==> src/rtl/baud_tick_if.sv <==
// Baud tick generator bus: configuration/control inputs and tick outputs.
//
// Signals
//   enable   : counting enable; low freezes the phase
//   restart  : synchronous clear of phase (counters, accumulator)
//   load     : single-cycle request to adopt div_int/div_frac
//   div_int  : integer divisor, oversample period base = div_int+1 cycles
//   div_frac : fractional divisor numerator (units of 1/2^FRAC_BITS)
//   os_tick  : one-cycle oversample tick
//   mid_tick : one-cycle tick at the mid-bit sample point
//   bit_tick : one-cycle tick once per bit period
//   div_ack  : one-cycle pulse when a loaded divisor becomes active
//
// master = configuration side (drives controls, consumes ticks)
// slave  = the generator itself
interface baud_tick_if #(
   parameter int DIV_INT_BITS = 16,
   parameter int FRAC_BITS    = 4
);
   logic                    enable;
   logic                    restart;
   logic                    load;
   logic [DIV_INT_BITS-1:0] div_int;
   logic [FRAC_BITS-1:0]    div_frac;
   logic                    os_tick;
   logic                    mid_tick;
   logic                    bit_tick;
   logic                    div_ack;

   modport master (
      output enable, restart, load, div_int, div_frac,
      input  os_tick, mid_tick, bit_tick, div_ack
   );

   modport slave (
      input  enable, restart, load, div_int, div_frac,
      output os_tick, mid_tick, bit_tick, div_ack
   );
endinterface

==> src/rtl/baud_tick_generator.sv <==
// Fractional baud tick generator.
//
// Produces an oversampling tick (os_tick), a mid-bit sample tick (mid_tick)
// and a bit-rate tick (bit_tick) from one system clock. The oversample period
// is act_int+1 cycles, stretched by one cycle whenever the fractional
// accumulator carries, so the average period is act_int+1+act_frac/2^FRAC_BITS.
// A divisor written through load is held pending and only adopted at a period
// boundary, while disabled, or on restart, so a period is never cut short or
// lengthened mid-way by a reload.
//
// Ports
//   clk   : system clock, rising edge
//   reset : asynchronous, active-low reset
//   bus   : baud_tick_if.slave (controls in, ticks and div_ack out)
//
// The interface instance must use the same DIV_INT_BITS/FRAC_BITS as this
// module.
module baud_tick_generator #(
   parameter int DIV_INT_BITS = 16,
   parameter int FRAC_BITS    = 4,
   parameter int OVERSAMPLE   = 16,
   parameter int OS_CNT_BITS  = 4
) (
   input  logic        clk,
   input  logic        reset,
   baud_tick_if.slave  bus
);

   // One extra bit so act_int = max with a stretch cycle does not wrap.
   localparam int CW = DIV_INT_BITS + 1;

   localparam logic [OS_CNT_BITS-1:0] OS_LAST = OS_CNT_BITS'(OVERSAMPLE - 1);
   localparam logic [OS_CNT_BITS-1:0] OS_MID  = OS_CNT_BITS'(OVERSAMPLE / 2 - 1);

   // Phase state
   logic [CW-1:0]           cnt;
   logic [FRAC_BITS-1:0]    acc;
   logic                    stretch;
   logic [OS_CNT_BITS-1:0]  os_cnt;

   // Divisor state
   logic [DIV_INT_BITS-1:0] act_int;
   logic [FRAC_BITS-1:0]    act_frac;
   logic [DIV_INT_BITS-1:0] pend_int;
   logic [FRAC_BITS-1:0]    pend_frac;
   logic                    pending;

   // Combinational
   logic                    run;
   logic [CW-1:0]           limit;
   logic                    period_end;
   logic [FRAC_BITS:0]      frac_sum;
   logic                    os_wrap;
   logic                    os_half;
   logic                    apply;
   logic [DIV_INT_BITS-1:0] nxt_int;
   logic [FRAC_BITS-1:0]    nxt_frac;

   always_comb begin
      run   = bus.enable & ~bus.restart;
      limit = {1'b0, act_int} + {{DIV_INT_BITS{1'b0}}, stretch};
      // >= rather than == so a divisor shrunk while disabled (cnt already
      // past the new limit) ends the period at once instead of wrapping.
      period_end = run & (cnt >= limit);
      frac_sum   = {1'b0, acc} + {1'b0, act_frac};
      os_wrap    = (os_cnt == OS_LAST);
      os_half    = (os_cnt == OS_MID);
      // A load in the same cycle as an application point bypasses the
      // pending registers and takes the live inputs.
      apply      = (bus.load | pending) & (bus.restart | ~bus.enable | period_end);
      nxt_int    = bus.load ? bus.div_int  : pend_int;
      nxt_frac   = bus.load ? bus.div_frac : pend_frac;
   end

   // Period counter, fractional accumulator and oversample counter.
   always_ff @(posedge clk or negedge reset) begin
      if (!reset) begin
         cnt     <= '0;
         acc     <= '0;
         stretch <= 1'b0;
         os_cnt  <= '0;
      end else if (bus.restart) begin
         cnt     <= '0;
         acc     <= '0;
         stretch <= 1'b0;
         os_cnt  <= '0;
      end else if (bus.enable) begin
         if (period_end) begin
            cnt            <= '0;
            {stretch, acc} <= frac_sum;   // carry lengthens the next period
            os_cnt         <= os_wrap ? '0 : os_cnt + OS_CNT_BITS'(1);
         end else begin
            cnt <= cnt + CW'(1);
         end
      end
   end

   // Registered tick outputs; all derived from period_end so no sub-tick can
   // appear without os_tick.
   always_ff @(posedge clk or negedge reset) begin
      if (!reset) begin
         bus.os_tick  <= 1'b0;
         bus.mid_tick <= 1'b0;
         bus.bit_tick <= 1'b0;
         bus.div_ack  <= 1'b0;
      end else begin
         bus.os_tick  <= period_end;
         bus.mid_tick <= period_end & os_half;
         bus.bit_tick <= period_end & os_wrap;
         bus.div_ack  <= apply;
      end
   end

   // Divisor staging: pending copy plus the active copy used by the counter.
   always_ff @(posedge clk or negedge reset) begin
      if (!reset) begin
         act_int   <= '0;
         act_frac  <= '0;
         pend_int  <= '0;
         pend_frac <= '0;
         pending   <= 1'b0;
      end else begin
         if (bus.load) begin
            pend_int  <= bus.div_int;
            pend_frac <= bus.div_frac;
         end
         if (apply) begin
            act_int  <= nxt_int;
            act_frac <= nxt_frac;
            pending  <= 1'b0;
         end else if (bus.load) begin
            pending  <= 1'b1;
         end
      end
   end

endmodule
==> src/flat_wrapper.sv <==
// flat-port wrapper written by rule: the top's interface ports become plain ports
module baud_tick_generator_flat 
#(
   parameter int DIV_INT_BITS = 16,
   parameter int FRAC_BITS    = 4,
   parameter int OVERSAMPLE   = 16,
   parameter int OS_CNT_BITS  = 4
)
  (clk, reset, bus_enable, bus_restart, bus_load, bus_div_int, bus_div_frac, bus_os_tick, bus_mid_tick, bus_bit_tick, bus_div_ack);
  baud_tick_if #(.DIV_INT_BITS(DIV_INT_BITS), .FRAC_BITS(FRAC_BITS)) bus_i ();
  input  logic clk;
  input  logic reset;
  input wire logic [$bits(bus_i.enable)-1:0] bus_enable;
  input wire logic [$bits(bus_i.restart)-1:0] bus_restart;
  input wire logic [$bits(bus_i.load)-1:0] bus_load;
  input wire logic [$bits(bus_i.div_int)-1:0] bus_div_int;
  input wire logic [$bits(bus_i.div_frac)-1:0] bus_div_frac;
  output wire logic [$bits(bus_i.os_tick)-1:0] bus_os_tick;
  output wire logic [$bits(bus_i.mid_tick)-1:0] bus_mid_tick;
  output wire logic [$bits(bus_i.bit_tick)-1:0] bus_bit_tick;
  output wire logic [$bits(bus_i.div_ack)-1:0] bus_div_ack;
  assign bus_i.enable = bus_enable;
  assign bus_i.restart = bus_restart;
  assign bus_i.load = bus_load;
  assign bus_i.div_int = bus_div_int;
  assign bus_i.div_frac = bus_div_frac;
  assign bus_os_tick = bus_i.os_tick;
  assign bus_mid_tick = bus_i.mid_tick;
  assign bus_bit_tick = bus_i.bit_tick;
  assign bus_div_ack = bus_i.div_ack;
  baud_tick_generator #(.DIV_INT_BITS(DIV_INT_BITS), .FRAC_BITS(FRAC_BITS), .OVERSAMPLE(OVERSAMPLE), .OS_CNT_BITS(OS_CNT_BITS)) u_core (.clk(clk), .reset(reset), .bus(bus_i));
endmodule
==> config.mk <==
export PLATFORM = ihp-sg13g2
export DESIGN_NAME = baud_tick_generator_flat
export DESIGN_NICKNAME = d
export VERILOG_FILES = /design/src/rtl/baud_tick_if.sv /design/src/rtl/baud_tick_generator.sv /design/src/flat_wrapper.sv
export SDC_FILE = /design/constraint.sdc
export NUM_CORES = 1
export LEC_CHECK = 0
export BUFFER_PORTS_ARGS = -buffer_cell sg13g2_buf_2
export CORE_MARGIN = 22
export CORE_UTILIZATION = 35
export CTS_CLUSTER_SIZE = 7
export DETAILED_ROUTE_END_ITERATION = 10
export PLACE_DENSITY_LB_ADDON = 0.08
export SYNTH_ARGS = -nofsm -noshare
export SYNTH_HDL_FRONTEND = slang
export SYNTH_SLANG_ARGS = --single-unit
==> constraint.sdc <==
create_clock -name clk -period 2.58 [get_ports clk]
set_clock_uncertainty 0.15 [all_clocks]
set_input_delay 0.129 -clock clk [delete_from_list [all_inputs] [get_ports clk]]
set_output_delay 0.129 -clock clk [all_outputs]
set_load 0.005 [all_outputs]
# == Word-level counts from Yosys, hierarchy flattened ==
# Index checks and enable logic that the tools add are counted.
# op_classes
order_cmp,1
n_reduce_logical,4
addsub,4
bitwise_logic,10
muxes,17
eq_ne,2
# op_table
op,count
two-way mux 17 bit,3
two-way mux 4 bit,8
adder 16 x 1 -> 17 bit,1
"adder 17 x 1 -> 17 bit, second input constant",1
greater-or-equal comparator 17 bit,1
two-way mux 16 bit,1
nonzero test 2 bit,3
adder 4 x 4 -> 5 bit,1
AND 1 bit,5
two-way mux 1 bit,5
"adder 4 x 1 -> 4 bit, second input constant",1
"equality test 4 x 3 -> 1 bit, second input constant",1
"equality test 4 bit, second input constant",1
bitwise OR 1 bit,3
NOT 1 bit,2
AND reduction 2 bit,1
# totals
ff_bits,71

# == Depth between registers and ports, before layout ==
# Gate-level depths: netlist of run 1.
# logic_depth
depth_word,6
depth_mapped,12
mapped_depth_nobuf,8

# == Worst setup path before layout of run 1 ==
# No wires, ideal clock.
# synth_path
kind,flip-flop to flip-flop
from,reg u_core.act_int[5]
to,reg u_core.act_int[1]
required_time_ns,2.308
arrival_time_ns,1.764
synth_period_minus_slack_ns,2.035
setup_time_ns,0.122
slack_ns,0.545
path_stages_with_launch,12
cell_sequence,dfrbpq_1 buf_8 and4_2 buf_8 and4_1 nand2_1 a221oi_1 and4_1 a221oi_1 o21ai_1 buf_8 mux2_1
# synth_between
elab_chain_len,5
# synth_lines
element,line_no,text
from (decl),baud_tick_generator.sv:42,logic [DIV_INT_BITS-1:0] act_int;
from (signal assigned),baud_tick_generator.sv:128,act_int <= nxt_int;
adder 16 x 1 -> 17 bit,baud_tick_generator.sv:61,"limit = {1'b0, act_int} + {{DIV_INT_BITS{1'b0}}, stretch};"
greater-or-equal comparator 17 bit,baud_tick_generator.sv:64,period_end = run & (cnt >= limit);
AND 1 bit,baud_tick_generator.sv:64,
bitwise OR 1 bit,baud_tick_generator.sv:70,apply = (bus.load | pending) & (bus.restart | ~bus.enable | period_end);
AND 1 bit,baud_tick_generator.sv:70,
# No other way between the ends.
# A chain may end at the register's enable or synchronous reset.

# == Worst setup path in the final report of run 1 ==
# layout_path
from,reg u_core.act_int[5]
to,reg u_core.cnt[5]
# layout_between
elab_chain_len,6
# layout_lines
element,line_no,text
adder 16 x 1 -> 17 bit,baud_tick_generator.sv:61,
greater-or-equal comparator 17 bit,baud_tick_generator.sv:64,
AND 1 bit,baud_tick_generator.sv:64,
two-way mux 17 bit,baud_tick_generator.sv:88,if (period_end) begin
two-way mux 17 bit,baud_tick_generator.sv:87,end else if (bus.enable) begin
two-way mux 17 bit,baud_tick_generator.sv:82,end else if (bus.restart) begin
to (signal assigned),baud_tick_generator.sv:93,cnt <= cnt + CW'(1);
to (decl),baud_tick_generator.sv:36,logic [CW-1:0] cnt;
# No other way between the ends. The select of a mux whose other input is x is not followed.

==> out/metrics.csv, run 1 <==
metric,value,unit
status,"finished, violations left",
failing checks,fanout limit,
post-synthesis cell type count,28,
post-route minimum period,2.30,ns
cts bufs inserted,17,
DRC Markers,0,
Routed WL per cell,26.6,um
most frequent cell after synthesis,dfrbpq_1,
max-cap viol count,0,
Worst R2R End,u_core.cnt[5],
highest clock rate,0.436,GHz
Die Span Y,188,um
Final Hold Viols,0,
Worst Hold Class,input port to flop,
DP HPWL,10.3,mm
largest net degree at the start of global routing,17,
total gr overflow,0,
Yosys warning total,1,
n_diodes,0,
"top cells by area, synth","dfrbpq_1 48%, mux2_1 11%, a21oi_1 3.0%",
Slew Limit Fails,0,
top cell type by total area after synthesis,dfrbpq_1,
worst r2r path cells,11,
Initial Utilization,36.2,%
# Taps,0,
Clock Tree Root,buf_8,
share of cells above drive strength 1,9.54,%
Overall Power,3360,uW
Max Fanout on Critical Path,8,
arrival time at the worst endpoint,2.32,ns
nets@finish,521,
worst-margin pin slew,0.327,ns
cell area after layout,0.00864,mm2
number of global-route vias before repair,3338,
fill count,1211,
ys flop type,dfrbpq_1,
postcts setup bufs,0,
Critical Path RT,2.60,ns
Die Area,0.0353,mm2
insertion delay to the later sink of the worst-skew pair,0.31,ns
H-tree depth,4,
pins over their fanout limit,1,
routed wire length,13.4,mm
sequential share of the synthesized area,47.9,%
period utilization,89.0,%
Core Rows,37,
Core Area,0.0201,mm2
Reg2Reg Launch Point,u_core.act_int[5],
Crit. End Element,flop,
Port Buffers,28,
Area Growth Syn to Fin,19.1,%
die width,188,um
IO Pins,29,
TNS Setup,0,ns
routed vias,3154,
clk buf depth,2,
drt first pass iters,4,
top-area cell type share of the netlist area,47.9,%
"Cell Area, Placed",0.00742,mm2
r2r setup slk,0.28,ns
vias per cell,6.27,
Placed Cells,451,
final cell count without fillers,503,
global placement routability congestion,0.478,
slew margin rel.,86.9,%
syn nets,444,
first-pass GRT wire length,21.5,mm
final core utilization,43.1,%
initial antenna violation count,0,
RSZ-0062 raised after global routing,false,
CTS Sinks,71,
Synth Instances,419,
GRT Resource Usage Total,5.32,%
final setup fails,0,
crit path kind,flop to flop,
Setup crit start,u_core.act_int[5],
mean post-synth cell area,17.3,um2
TritonCTS clock tree,done,
post-synthesis sequential element count,71,
DRT iter0 DRCs,137,
maximum VDD drop,0.00843,V
clk slew on worst S/H paths,0.03,ns
Leak,0.769,uW
CP endpoint,u_core.cnt[5],
Detail Route Antenna Nets,0,
Power per Cell Area,389,mW/mm2
crit start category,flop,
Syn Std Cell Area,0.00726,mm2
most common library cells after synthesis,"71 x dfrbpq_1, 45 x mux2_1, 26 x inv_1, 26 x nand2_1",
[layout make-up]
| cell class | count | area (um2) | share of cell area, % |
|---|---|---|---|
| Sequential cell | 71 | 3480 | 40.2 |
| Multi-Input combinational cell | 288 | 3250 | 37.6 |
| Clock inverter | 9 | 49.0 | 0.567 |
| Clock buffer | 17 | 749 | 8.67 |
| Timing Repair Buffer | 92 | 973 | 11.3 |
| Inverter | 26 | 142 | 1.64 |
[layout by cell type (no fill, tap or decap), types with 2 or more instances in the layout]
cell / n
dfrbpq_1: 71
mux2_1: 45
buf_1: 36
inv_1: 35
buf_2: 29
nand2_1: 26
dlygate4sd3_1: 26
a21oi_1: 24
nand3_1: 24
nor2_1: 23
o21ai_1: 20
nor3_1: 17
buf_16: 16
nand2b_1: 13
a221oi_1: 12
and3_1: 11
a21o_1: 11
nor2b_1: 11
xnor2_1: 10
and4_1: 9
nor4_1: 7
nand4_1: 6
and2_1: 6
xor2_1: 5
a22oi_1: 4
buf_8: 2
[metal layers]
metal | GRT usage [%] | part of all wire, % | up-vias | routed length (um)
Metal3 | 9.18 | 48 | 24 | 6380
Metal4 | 0 | 0.81 | 0 | 108
Metal2 | 12.5 | 52 | 1444 | 6890
Metal1 | - | - | 1686 | -
Metal5 | 0 | 0 | - | 0
[timing repair]
item                      4_1_cts  5_1_grt
hold buffers                   26        0
hold endpoints to repair       41        0
resized for setup               0        0
[flip-flops by register name, summed over array words and instances, names as in the netlist]
signal,count
u_core.acc,4
u_core.act_frac,4
u_core.act_int,16
u_core.bus.bit_tick,1
u_core.bus.div_ack,1
u_core.bus.mid_tick,1
u_core.bus.os_tick,1
u_core.cnt,17
u_core.os_cnt,4
u_core.pend_frac,4
u_core.pend_int,16
u_core.pending,1
u_core.stretch,1
[how the worst min path moves through the flow]
stage | start | endpoint | slack, ns | cells past startpoint
floorplan | reset | u_core.acc[0] | 0.08 | 0
global placement | u_core.os_cnt[3] | u_core.bus.mid_tick | 0.12 | 1
detailed placement | u_core.os_cnt[3] | u_core.bus.mid_tick | 0.12 | 1
CTS | bus_restart | u_core.os_cnt[2] | 0.01 | 3
global route | bus_restart | u_core.cnt[0] | 0.03 | 4
finish | bus_restart | u_core.cnt[0] | 0.02 | 4
[logic make-up after synthesis]
| kind of cell | after synthesis | synth area share, % |
|---|---|---|
| compound gates | 71 | 10.4 |
| simple gates | 157 | 20.1 |
| xor+xnor | 15 | 3.00 |
| flops | 71 | 47.9 |
| buf+inv | 60 | 7.27 |
| mux | 45 | 11.2 |
[through the flow]
step | hold slack (ns) | worst slack [ns]
finish | 0.0222 | 0.284
global route | 0.0291 | 0.0283
CTS | 0.0108 | 0.264
detailed placement | 0.116 | 0.276
global placement | 0.117 | 0.311
floorplan | 0.0760 | 0.545
[where the power goes]
| group | total [uW] | internal (uW) | switching (uW) |
|---|---|---|---|
| Combinational | 330 | 178 | 152 |
| Clock | 1330 | 938 | 388 |
| Sequential | 1700 | 1630 | 75.7 |
| Total | 3360 | 2740 | 615 |
[worst max-delay path, cell delays in order, from the launching register on]
cell and delay [ns]:
dfrbpq_1 0.26, and4_2 0.24, buf_1 0.16, and4_1 0.19, nor4_1 0.05, a221oi_1 0.15, o21ai_1 0.10, a221oi_1 0.20
buf_1 0.20, buf_1 0.21, a21oi_1 0.11, or3_1 0.14
(Power assumes the default switching activity.)
==> inputs of run 2 (changes only) <==
==> constraint.sdc (replaced) <==
create_clock -name clk -period 1.94 [get_ports clk]
set_clock_uncertainty 0.15 [all_clocks]
set_input_delay 0.097 -clock clk [delete_from_list [all_inputs] [get_ports clk]]
set_output_delay 0.097 -clock clk [all_outputs]
set_load 0.005 [all_outputs]
==> run 2 against run 1 <==
- non-clock buffer count is 75 higher
- the flow finishes with violations (fanout limit, setup timing)
- critical path depth up 2
- via count grew 6.8%
==> out/metrics.csv, run 2 (synthesized netlist as in run 1, its figures left out) <==
metric,value,unit,change
status,"finished, violations left",,
failing checks,"fanout limit, setup timing",,
Hold WS,0.0100,ns,-0.0122 ns
Leak,0.718,uW,-6.6%
Largest regs,"u_core.cnt: 17 flops, u_core.act_int: 16 flops, u_core.pend_int: 16 flops",,
critical path's largest stage delay,0.22,ns,-0.04 ns
Port Buffers,28,,unchanged
worst setup margin,-0.185,ns,-0.469 ns
crit start category,flop,,
highest clock rate,0.471,GHz,+8.0%
TNS Setup,-6.48,ns,-6.48 ns
# Taps,0,,unchanged
n_diodes,0,,unchanged
cts bufs inserted,17,,unchanged
most flop-heavy register,u_core.cnt,,
final core utilization,48.1,%,+5.1 points
insertion delay to the later sink of the worst-skew pair,0.31,ns,about the same
"most common cell after layout, fill and taps aside",buf_1,,
GRT Resource Usage Total,5.71,%,+0.39 points
largest net degree at the start of global routing,17,,unchanged
max-cap viol count,0,,unchanged
Critical Path RT,1.95,ns,-0.65 ns
DRT iter0 DRCs,151,,+10%
Crit. End Element,flop,,
"commonest cells after routing, fill and taps aside","87 x buf_1, 63 x dfrbpq_1, 45 x mux2_1",,
Worst Hold Class,input port to flop,,
drt first pass iters,4,,unchanged
Core Area,0.0201,mm2,unchanged
Initial Utilization,36.2,%,unchanged
Die Area,0.0353,mm2,unchanged
Overall Power,4600,uW,+37%
CTS Sinks,71,,unchanged
Placement Setup Slack,-0.259,ns,-0.535 ns
arrival time at the worst endpoint,2.14,ns,-0.18 ns
first-pass GRT wire length,23.3,mm,+8.5%
nets@finish,596,,+14%
worst-margin pin slew,0.261,ns,-0.0667 ns
initial antenna violation count,0,,unchanged
period utilization,110,%,+21 points
DP HPWL,10.9,mm,+6.0%
Power per Cell Area,476,mW/mm2,+23%
share of cells above drive strength 1,17.5,%,+7.9 points
H-tree depth,4,,unchanged
Clock Tree Root,buf_8,,
routed vias,3368,,+6.8%
Detail Route Antenna Nets,0,,unchanged
Die Span Y,188,um,unchanged
Max Fanout on Critical Path,8,,unchanged
Area Growth Syn to Fin,33.0,%,
crit path kind,flop to flop,,
final setup fails,51,,+51
"critical path, cell by cell",and4_2 > buf_2 > and4_1 > nand2_1 > a221oi_1 > and4_1 > a221oi_1 > buf_1 > o21ai_1 > buf_2 > buf_8 > buf_16 > mux2_1,,
clk slew on worst S/H paths,0.03,ns,about the same
number of global-route vias before repair,3647,,+9.3%
clk buf depth,2,,unchanged
Routed WL per cell,24.8,um,-6.9%
IO Pins,29,,unchanged
DRC Markers,0,,unchanged
Final Hold Viols,0,,unchanged
slowest CP cell,and4_2,,
routed wire length,14.3,mm,+7.0%
vias per cell,5.83,,-7.1%
global placement routability congestion,0.484,,+1.3%
die width,188,um,unchanged
maximum VDD drop,0.00518,V,-39%
slew margin rel.,89.6,%,+2.7 points
RSZ-0062 raised after global routing,true,,
Slew Limit Fails,0,,unchanged
pins over their fanout limit,1,,unchanged
TritonCTS clock tree,done,,
total gr overflow,0,,unchanged
Core Rows,37,,unchanged
Largest register FFs,17,,unchanged
post-route minimum period,2.13,ns,-0.171 ns
==> run 2: cell count changes in the layout (fill, tap and decap cells not counted), moves of 4 or more <==
cell      before  now
nor4_2         0    4
buf_16        16   20
dfrbpq_1      71   63
buf_1         36   87
dfrbpq_2       0    8
nor3_2         0   12
buf_8          2   10
nor4_1         7    3
buf_2         29   40
nor3_1        17    5
==> run 2: what timing repair did <==
action | CTS | global route
endpoints found under the setup margin | 50 | 51
gates resized for setup | 41 | 10
hold buffers | 26 | 0
endpoints found under the hold margin | 47 | 0
pin swaps | 32 | 12
setup buffers | 16 | 8
==> run 2: layer usage <==
layer	routed length (um)	track usage (%)
Metal2	7620	14.0
Metal3	6570	9.40
Metal4	133	0
Metal5	0	0
==> run 2: path summary, 6_finish.rpt <==
kind	slack [ns]	from	cells past startpoint	to
setup reg to reg	-0.19	u_core.stretch	13	u_core.act_int[1]
hold reg to reg	0.13	u_core.os_cnt[3]	1	u_core.bus.mid_tick
hold / removal	0.01	bus_enable	4	u_core.pending
max in group asynchronous	0.86	reset	4	u_core.pend_int[12]
min in group asynchronous	0.26	reset	2	u_core.os_cnt[3]
setup / recovery	-0.19	u_core.stretch	13	u_core.act_int[1]
==> run 2: critical path: cells and delay by family, from the launching register on <==
kind / cells / cell delay (ns)
and+or+nand+nor: 4 / 0.64
buffers and inverters: 5 / 0.47
AOI/OAI and AO/OA: 3 / 0.40
DFF: 1 / 0.19
muxes: 1 / 0.15
==> run 2: where the power goes <==
group	switching [uW]	internal, uW
logic	253	325
registers	84.8	2170
clock network	518	1250
total	855	3740
==> run 2: cell type report <==
type                            count  area (um2)
Inverter                           26         142
Fill cell                        1184       10400
Sequential cell                    71        3490
Timing Repair Buffer              167        1830
Clock inverter                      9        49.0
Clock buffer                       17         749
Multi-Input combinational cell    288        3400
==> run 2: metrics by stage <==
step / area, um2 / cells
finish: 9660 / 578
global route: 9660 / 578
CTS: 9570 / 573
detailed placement: 7920 / 505
global placement: 7920 / 505
floorplan: 7260 / 419
==> inputs of run 3 (changes only) <==
--- a/config.mk
+++ b/config.mk
@@ -5,7 +5,10 @@
 export SDC_FILE = /design/constraint.sdc
 export NUM_CORES = 1
 export LEC_CHECK = 0
+export ABC_AREA = 1
 export BUFFER_PORTS_ARGS = -buffer_cell sg13g2_buf_2
+export CELL_PAD_IN_SITES_DETAIL_PLACEMENT = 1
+export CELL_PAD_IN_SITES_GLOBAL_PLACEMENT = 2
 export CORE_MARGIN = 22
 export CORE_UTILIZATION = 35
 export CTS_CLUSTER_SIZE = 7
==> run 3 against run 2 <==
- worst hold slack better by 0.020 ns
- highest routed layer unchanged
- non-clock buffer count shrank 26
- total power shrank 4.2%
- the run still ends with fanout limit, setup timing unresolved
==> out/metrics.csv, run 3 <==
metric,value,unit,change
status,"finished, violations left",,
failing checks,"fanout limit, setup timing",,
Port Buffers,28,,unchanged
highest clock rate,0.448,GHz,-4.9%
mean post-synth cell area,16.4,um2,-5.3%
post-synthesis cell type count,28,,unchanged
"critical path, cell by cell",nand2_2 > nor2b_2 > nand3_1 > nor3_2 > nand3_1 > nor2_2 > nand4_1 > nor3_2 > nand3_1 > buf_2 > nand3_1 > nand2_2 > nor2_2 > nand2_2 > nand3_1 > buf_4 > nand2_2 > buf_8 > nand2_2 > nand2_2,,
GRT Resource Usage Total,5.50,%,-0.22 points
largest net degree at the start of global routing,17,,unchanged
nets@finish,583,,-2.2%
fill count,1266,,+6.9%
Synth Instances,412,,-1.7%
Core Area,0.0189,mm2,-6.0%
clk slew on worst S/H paths,0.03,ns,about the same
Setup crit start,u_core.stretch,,
routed vias,3041,,-9.7%
"commonest cells after routing, fill and taps aside","68 x dfrbpq_1, 58 x nand2_2, 57 x nand2_1, 57 x buf_1, 43 x nand3_1",,
critical path's largest stage delay,0.18,ns,-0.04 ns
CTS Sinks,71,,unchanged
top-area cell type share of the netlist area,51.4,%,+3.5 points
Core Rows,36,,-2.7%
RSZ-0062 raised after global routing,true,,
GR Util Metal4,0,%,unchanged
vias per cell,5.38,,-7.6%
cts bufs inserted,17,,unchanged
final core utilization,48.7,%,+0.62 points
Die Area,0.0335,mm2,-5.3%
Syn Std Cell Area,0.00676,mm2,-6.8%
# Taps,0,,unchanged
number of global-route vias before repair,3472,,-4.8%
H-tree depth,4,,unchanged
worst setup margin,-0.294,ns,-0.109 ns
GR Layer Usage Metal3,9.26,%,-0.14 points
Critical Path RT,1.97,ns,+0.02 ns
Detail Route Antenna Nets,0,,unchanged
maximum VDD drop,0.00915,V,+77%
DRT iter0 DRCs,59,,-61%
Die Span Y,183,um,-2.7%
pins over their fanout limit,1,,unchanged
Crit path top cell by count,nand2_2,,
syn nets,437,,-1.6%
"most common cell after layout, fill and taps aside",dfrbpq_1,,
most common library cells after synthesis,"72 x nand2_1, 71 x dfrbpq_1, 43 x nand2_2, 43 x nand3_1, 31 x inv_1",,
DRC Markers,0,,unchanged
Largest register FFs,17,,unchanged
Initial Utilization,35.8,%,-0.34 points
"CP delay by family, top",simple AND/OR/NAND/NOR gates,,
routed wire length,12.7,mm,-11%
most flop-heavy register,u_core.cnt,,
Routed WL per cell,22.5,um,-9.2%
clk buf depth,2,,unchanged
post-synthesis sequential element count,71,,unchanged
total gr overflow,0,,unchanged
max-cap viol count,0,,unchanged
r2r setup slk,-0.29,ns,-0.11 ns
worst r2r path cells,20,,+7
Max Fanout on Critical Path,8,,unchanged
first-pass GRT wire length,20.9,mm,-10%
Placement Setup Slack,-0.337,ns,-0.0773 ns
worst-margin pin slew,0.234,ns,-0.0267 ns
Reg2Reg Launch Point,u_core.stretch,,
n_diodes,0,,unchanged
post-route minimum period,2.23,ns,+0.109 ns
Worst Hold Class,input port to flop,,
most crowded layer after global routing,Metal2,,
slowest CP cell,dfrbpq_2,,
crit start category,flop,,
Hold Startpoint,bus_restart,,
IO Pins,29,,unchanged
Power per Cell Area,479,mW/mm2,+0.53%
insertion delay to the later sink of the worst-skew pair,0.29,ns,-0.02 ns
DP HPWL,9.41,mm,-14%
Global Route Metal2 Usage,13.1,%,-0.84 points
worst hold path endpoint,u_core.cnt[0],,
Largest regs,"u_core.cnt: 17 flops, u_core.act_int: 16 flops, u_core.pend_int: 16 flops",,
Crit. End Element,flop,,
sequential share of the synthesized area,51.4,%,+3.5 points
initial antenna violation count,0,,unchanged
Area Growth Syn to Fin,36.0,%,
period utilization,115,%,+5.6 points
"top cells by area, synth","dfrbpq_1 51%, nand2_1 7.7%, nand2_2 6.9%",,
buffers plus inverters on the worst setup path,3,,-2
Final Hold Viols,0,,unchanged
Clock Tree Root,buf_8,,
global placement routability congestion,0.496,,+2.5%
share of cells above drive strength 1,26.4,%,+8.9 points
arrival time at the worst endpoint,2.26,ns,+0.12 ns
TritonCTS clock tree,done,,
Worst R2R End,u_core.act_int[7],,
Yosys warning total,1,,unchanged
most frequent cell after synthesis,nand2_1,,
Leak,0.627,uW,-13%
Slew Limit Fails,0,,unchanged
die width,183,um,-2.7%
slew margin rel.,90.7,%,+1.1 points
final setup fails,51,,unchanged
top cell type by total area after synthesis,dfrbpq_1,,
crit path kind,flop to flop,,
drt first pass iters,4,,unchanged
hold depth,4,,unchanged
ys flop type,dfrbpq_1,,
-- run 3: how the worst max path moves through the flow --
| stage | cells past startpoint | slack [ns] | endpoint |
|---|---|---|---|
| 6_report | 20 | -0.29 | u_core.act_int[7] |
| 3_3_place_gp | 19 | -0.22 | u_core.cnt[8] |
| 2_1_floorplan | 19 | -0.29 | u_core.act_int[3] |
| 3_5_place_dp | 18 | -0.34 | u_core.cnt[5] |
| 4_1_cts | 20 | -0.27 | u_core.act_int[7] |
| 5_1_grt | 20 | -0.50 | u_core.acc[0] |
-- run 3: what timing repair did --
action	in CTS	in global routing
gates resized for setup	30	24
hold buffers	31	0
pin swaps	5	6
setup buffers	13	5
endpoints found under the setup margin	51	51
gates cloned	0	0
hold endpoints to repair	52	0
-- run 3: cell families (layout without fill, tap and decap cells) --
family          count (synthesis)  count (layout)  share of synthesized area, %
flops                          71              71                          51.4
mux                            20              20                          5.37
xor+xnor                       22              22                          4.72
buf+inv                        45             198                          5.12
compound gates                 34              34                          4.72
simple gates                  220             220                          28.6
-- run 3: where the power goes --
group          switching [uW]  internal (uW)  total (uW)
clock                     526           1250        1770
combinational             219            232         451
sequential               50.5           2130        2180
-- run 3: layout make-up --
| type | count | area (um2) | share of cell area [%] |
|---|---|---|---|
| sequential | 71 | 3480 | 37.9 |
| clock inverter | 9 | 49.0 | 0.533 |
| clock buffer | 17 | 749 | 8.15 |
| timing repair buffer | 141 | 1690 | 18.3 |
| multi-input combinational | 296 | 3060 | 33.2 |
| inverter | 31 | 174 | 1.89 |
-- run 3: stage by stage --
step / power (uW) / instance area [um2] / cells / TNS [ns] / hold slack, ns
after floorplan: 2440 / 6810 / 412 / -12.20 / 0.0440
after global placement: 2570 / 7500 / 496 / -9.44 / 0.129
after detailed placement: 2580 / 7500 / 496 / -13.87 / 0.134
after CTS: 4450 / 9130 / 565 / -12.14 / 0.00979
after global routing: 4570 / 9200 / 565 / -22.45 / 0.0353
final: 4410 / 9200 / 565 / -12.46 / 0.0303
-- run 3: worst register-to-register path: cells and delay by family (launching register included) --
family        cells  stage delay [ns]
simple gates     17             1.43
buf+inv           3             0.35
flops             1             0.18
-- run 3: metal layers --
layer   wire (um)  up-vias
Metal5          0        -
Metal4         20        0
Metal1          -     1707
Metal3       5880        8
Metal2       6820     1326
